`config.mk`:
```
export PLATFORM = asap7
export DESIGN_NAME = interface_de_entrada_autorep
export DESIGN_NICKNAME = d
export VERILOG_FILES = /design/src/rtl/interface_de_entrada_autorep.sv
export SDC_FILE = /design/constraint.sdc
export NUM_CORES = 1
export LEC_CHECK = 0
export BUFFER_PORTS_ARGS = -buffer_cell BUFx2_ASAP7_75t_R
export CAP_MARGIN = 10
export CORE_MARGIN = 1
export CORE_UTILIZATION = 45
export CORNER = TC
export DETAILED_ROUTE_END_ITERATION = 6
export HOLD_SLACK_MARGIN = 6.0
export SYNTH_ARGS = -nofsm -noshare
export SYNTH_HDL_FRONTEND = slang
export SYNTH_SLANG_ARGS = --single-unit
```
`constraint.sdc`:
```
# times in ps, capacitances in fF
create_clock -name clock -period 460 [get_ports clock]
set_input_delay 23 -clock clock [delete_from_list [all_inputs] [get_ports clock]]
set_output_delay 23 -clock clock [all_outputs]
set_load 3 [all_outputs]
```
`src/rtl/interface_de_entrada_autorep.sv`:
```
// Two-button input front end: synchronizes and debounces raw buttons, then
// turns held presses into count-enable steps with delayed auto-repeat.
module interface_de_entrada_autorep #(
  parameter int DEB_CICLOS  = 4,
  parameter int ATRASO_REP  = 16,
  parameter int PERIODO_REP = 4
) (
  input  logic clock,
  input  logic reset,
  input  logic btn_mais,
  input  logic btn_menos,
  output logic habilitar_contagem,
  output logic modo_contagem,
  output logic em_repeticao
);

  localparam int DW   = (DEB_CICLOS > 1) ? $clog2(DEB_CICLOS) : 1;
  localparam int TMAX = (ATRASO_REP > PERIODO_REP) ? ATRASO_REP : PERIODO_REP;
  localparam int TW   = (TMAX > 1) ? $clog2(TMAX) : 1;

  localparam logic [DW-1:0] DEB_MAX     = DW'(DEB_CICLOS - 1);
  localparam logic [TW-1:0] CARGA_ATRASO = TW'(ATRASO_REP - 1);
  localparam logic [TW-1:0] CARGA_PER    = TW'(PERIODO_REP - 1);

  typedef enum logic [1:0] {
    ESPERANDO,
    INCREMENTANDO,
    DECREMENTANDO,
    BLOQUEADO
  } estado_t;

  // Bit 0 carries the increment button, bit 1 the decrement button.
  logic [1:0]    sync1;
  logic [1:0]    sync2;
  logic [1:0]    filt;
  logic [DW-1:0] deb_cnt [2];

  estado_t       state;
  estado_t       state_next;
  logic [TW-1:0] timer;
  logic [TW-1:0] timer_next;
  logic          pulso_next;
  logic          rep_next;
  logic          ativo_next;
  logic          fm;
  logic          fn;

  assign fm = filt[0];
  assign fn = filt[1];

  always_ff @(posedge clock) begin
    if (reset) begin
      sync1 <= '0;
      sync2 <= '0;
    end else begin
      sync1 <= {btn_menos, btn_mais};
      sync2 <= sync1;
    end
  end

  // The filtered level only follows after DEB_CICLOS consecutive differing samples.
  always_ff @(posedge clock) begin
    if (reset) begin
      filt <= '0;
      for (int i = 0; i < 2; i++) deb_cnt[i] <= '0;
    end else begin
      for (int i = 0; i < 2; i++) begin
        if (sync2[i] == filt[i]) begin
          deb_cnt[i] <= '0;
        end else if (deb_cnt[i] == DEB_MAX) begin
          filt[i]    <= sync2[i];
          deb_cnt[i] <= '0;
        end else begin
          deb_cnt[i] <= deb_cnt[i] + DW'(1);
        end
      end
    end
  end

  always_comb begin
    state_next = state;
    case (state)
      ESPERANDO: begin
        if (fm && fn)  state_next = BLOQUEADO;
        else if (fm)   state_next = INCREMENTANDO;
        else if (fn)   state_next = DECREMENTANDO;
      end
      INCREMENTANDO: begin
        if (fn)        state_next = BLOQUEADO;
        else if (!fm)  state_next = ESPERANDO;
      end
      DECREMENTANDO: begin
        if (fm)        state_next = BLOQUEADO;
        else if (!fn)  state_next = ESPERANDO;
      end
      BLOQUEADO: begin
        if (!fm && !fn) state_next = ESPERANDO;
      end
      default:         state_next = ESPERANDO;
    endcase

    // Entry gives the first step; the timer then paces the repeats.
    ativo_next = (state_next == INCREMENTANDO) || (state_next == DECREMENTANDO);
    timer_next = '0;
    pulso_next = 1'b0;
    rep_next   = 1'b0;
    if (ativo_next) begin
      if (state_next != state) begin
        timer_next = CARGA_ATRASO;
        pulso_next = 1'b1;
      end else if (timer == '0) begin
        timer_next = CARGA_PER;
        pulso_next = 1'b1;
        rep_next   = 1'b1;
      end else begin
        timer_next = timer - TW'(1);
        rep_next   = em_repeticao;
      end
    end
  end

  always_ff @(posedge clock) begin
    if (reset) begin
      state              <= ESPERANDO;
      timer              <= '0;
      habilitar_contagem <= 1'b0;
      modo_contagem      <= 1'b0;
      em_repeticao       <= 1'b0;
    end else begin
      state              <= state_next;
      timer              <= timer_next;
      habilitar_contagem <= pulso_next;
      modo_contagem      <= (state_next == DECREMENTANDO);
      em_repeticao       <= rep_next;
    end
  end

endmodule

```
==> summary.md <==
| Metric | Value |
|---|---|
| Final Cycle Share | `41.2%` |
| Post-CTS Setup Bufs | `0` |
| Mapped Area | `10.4 sq um` |
| Fin nets | `90` |
| Global-route wire length before repair | `215 um` |
| Crit Path Max Fanout | `6` |
| Layout overhead on the synthesized area | `20.7%` |
| Post-Syn Instances | `69` |
| CP top delay family | `flip-flops` |
| Area of the core | `21.8 sq um` |
| Routed Antenna Nets | `0` |
| GRT Overall Usage | `4.00%` |
| Largest net degree at the start of global routing | `11` |
| WP data arrival | `226 ps` |
| Buf/Inv on CP | `1` |
| Library cells used by synthesis | `17` |
| Register area share after synthesis | `53.1%` |
| M2 usage in global routing | `8.29%` |
| Critical-path top delay cell | `DFFHQNx1` |
| Pre-antenna DRT Iters | `2` |
| DRC Markers | `0` |
| Crit path from | `filt[0]` |
| Grt peak-use layer | `M2` |
| Worst path max stage delay | `76 ps` |
| CP required | `497 ps` |
| Slew Viols, Final | `0` |
| Seq cells post-synth | `19` |
| Starting DRC count in detailed routing | `6` |
| GR Util M4 | `2.38%` |
| Remaining Overflow, GRT | `0` |
| VDD IR max | `2.11 mV` |
| Reg-to-reg slack, setup | `271 ps` |
| Die X | `6.81 um` |
| Status | `finished clean` |
| Placer congestion estimate | `0.482` |
| Slew of the pin with the lowest slew margin | `55.9 ps` |
| Hold Path Stages | `4` |
| Leak Pwr | `11.5 nW` |
| Reg area | `5.54 sq um` |
| Row cnt | `17` |
| R2R cell count | `4` |
| Post-Syn Nets | `73` |
| Die area | `46.4 sq um` |
| Num ports | `7` |
| Crit path launch type | `flip-flop` |
| Crit-path cells | `INVx2, AND3x1, OA21x2, OA211x2` |
| Ratio of routed vias to standard cells | `4.93` |
| Diode count | `0` |
| Wire length per cell | `1.04 um` |
| Post-Route WL | `124 um` |
| Max Cap Violations | `0` |
| Min-Delay Path Class | `in2reg` |
| Clock Latency Late Sink | `45 ps` |
| CP Depth | `4` |
| Setup TNS | `0 ps` |
| Syn Area/Cell | `0.151 sq um` |
| Yosys warns | `1` |
| Setup crit end | `em_repeticao` |
| Power density cells | `6010 nW/um^2` |
| CTS tree | `built` |
| Crit path capture type | `flip-flop` |
| Layout cell share with drive strength beyond 1 | `47.1%` |
| Fillers | `119` |
| CTS root buf | `BUFx2` |
| TritonCTS Sinks | `19` |
| R2R Path End | `em_repeticao` |
| Vias in the first global route | `560` |
| Layout Skew | `3.48 ps` |
| Htree depth | `1` |
| Worst R2R Start | `filt[0]` |
| Multi-input logic area | `4.53 sq um` |
| Clk slew on worst S/H paths | `31 ps` |
| Initial Util | `47.8%` |
| CTS Buffer Depth | `2` |
| Die Height | `6.81 um` |
| Grt M3 use | `6.91%` |
| Max-slew headroom | `82.5%` |
| Setup violators final | `0` |
| Minimum clock period | `189 ps` |
| Fin. Hold Viols | `0` |
| Dpl hpwl | `94.6 um` |
| Via count | `587` |
| FMAX | `5280 MHz` |
| Unrepaired setup endpoints after global routing | `false` |
| Final core utilization | `57.7%` |
| CTS buffer count | `3` |
| IO Port Bufs | `6` |
| Crit Path Class | `reg2reg` |
final cells by class:
class,count,area share [%]
clock buffers,4,2.32
inverters,7,2.78
multi-input cells,43,36.0
flip-flops and latches,19,44.0
well taps,34,7.88
repair buffers,12,6.95
kinds of logic (layout without fill, tap and decap cells):
group                     Yosys count  after routing  synth area share (%)
DFF                                19             19                  53.1
AOI/OAI and AO/OA                  13             13                  14.4
xor gates and xnor gates            5              5                  7.69
buffers and inverters               7             23                  3.36
and+or+nand+nor                    25             25                  21.4
Yosys cell counts, drive strengths merged:
| master | n | share of area [%] |
|---|---|---|
| AOI211 | 1 | 1.7 |
| AO22 | 1 | 1.4 |
| INV | 7 | 3.4 |
| XNOR2 | 1 | 1.5 |
| OA211 | 3 | 3.4 |
| DFFHQN | 19 | 53 |
| OR2 | 1 | 0.84 |
| AND3 | 7 | 5.9 |
| NOR2 | 8 | 6.7 |
| AND2 | 4 | 3.4 |
| XOR2 | 4 | 6.2 |
| AND4 | 2 | 2.0 |
| OA21 | 7 | 6.9 |
| OR4 | 1 | 0.98 |
| NAND2 | 2 | 1.7 |
| AOI21 | 1 | 1.1 |
where the power goes:
group | total (mW) | leakage (nW) | internal, mW | switching, mW
clock network | 0.0231 | 0.273 | 0.00889 | 0.0142
logic | 0.00310 | 7.00 | 0.00186 | 0.00122
registers | 0.0495 | 4.19 | 0.0490 | 0.000460
registers in the layout (all words and copies together) (netlist names):
| name | count |
|---|---|
| filt | 2 |
| em_repeticao | 1 |
| deb_cnt | 4 |
| state | 2 |
| habilitar_contagem | 1 |
| sync2 | 2 |
| modo_contagem | 1 |
| sync1 | 2 |
| timer | 4 |
placed cells by master (no fill, tap or decap), types with 2 or more instances in the layout:
master and n:
NAND2x1 2, AND4x1 2, AND3x1 7, OA211x2 3
NOR2x1 8, AND2x2 4, BUFx2 16, DFFHQNx1 19
INVx2 3, OA21x2 7, INVx1 4, XOR2x2 4
worst min path at each step:
stage | startpoint | end | slack, ps
2_1_floorplan | reset | sync2[0] | 18
3_3_place_gp | btn_menos | sync1[1] | 46
3_5_place_dp | btn_menos | sync1[1] | 46
4_1_cts | reset | sync2[0] | 8
5_1_grt | btn_menos | sync1[1] | 21
6_report | reset | sync2[1] | 24
worst reg2reg max path: stages, from the launching register on:
cell and delay (ps):
DFFHQNx1 76, INVx2 22, AND3x1 27, OA21x2 28
OA211x2 28
metrics by stage:
stage	instance area (sq um)	cells	hold WS, ps	setup slack [ps]	power, mW
finish	12.6	119	23.7	271	0.0757
global placement	11.9	109	45.8	267	0.0539
global route	12.6	119	21.2	264	0.0779
floorplan	10.4	69	18.5	276	0.0531
CTS	12.4	116	7.73	270	0.0757
detailed placement	11.9	109	45.8	268	0.0539
per-layer routing:
layer  wire, um  vias up
M7            0        -
M6            0        0
M5            4        0
M4            9        6
M3           55       17
M2           55      302
M1            -      262
what timing repair did:
item	in CTS	in global routing
endpoints found under the hold margin	6	3
setup endpoints to repair	0	0
gates resized for setup	0	0
hold buffers	3	3
(Power assumes the default switching activity.)
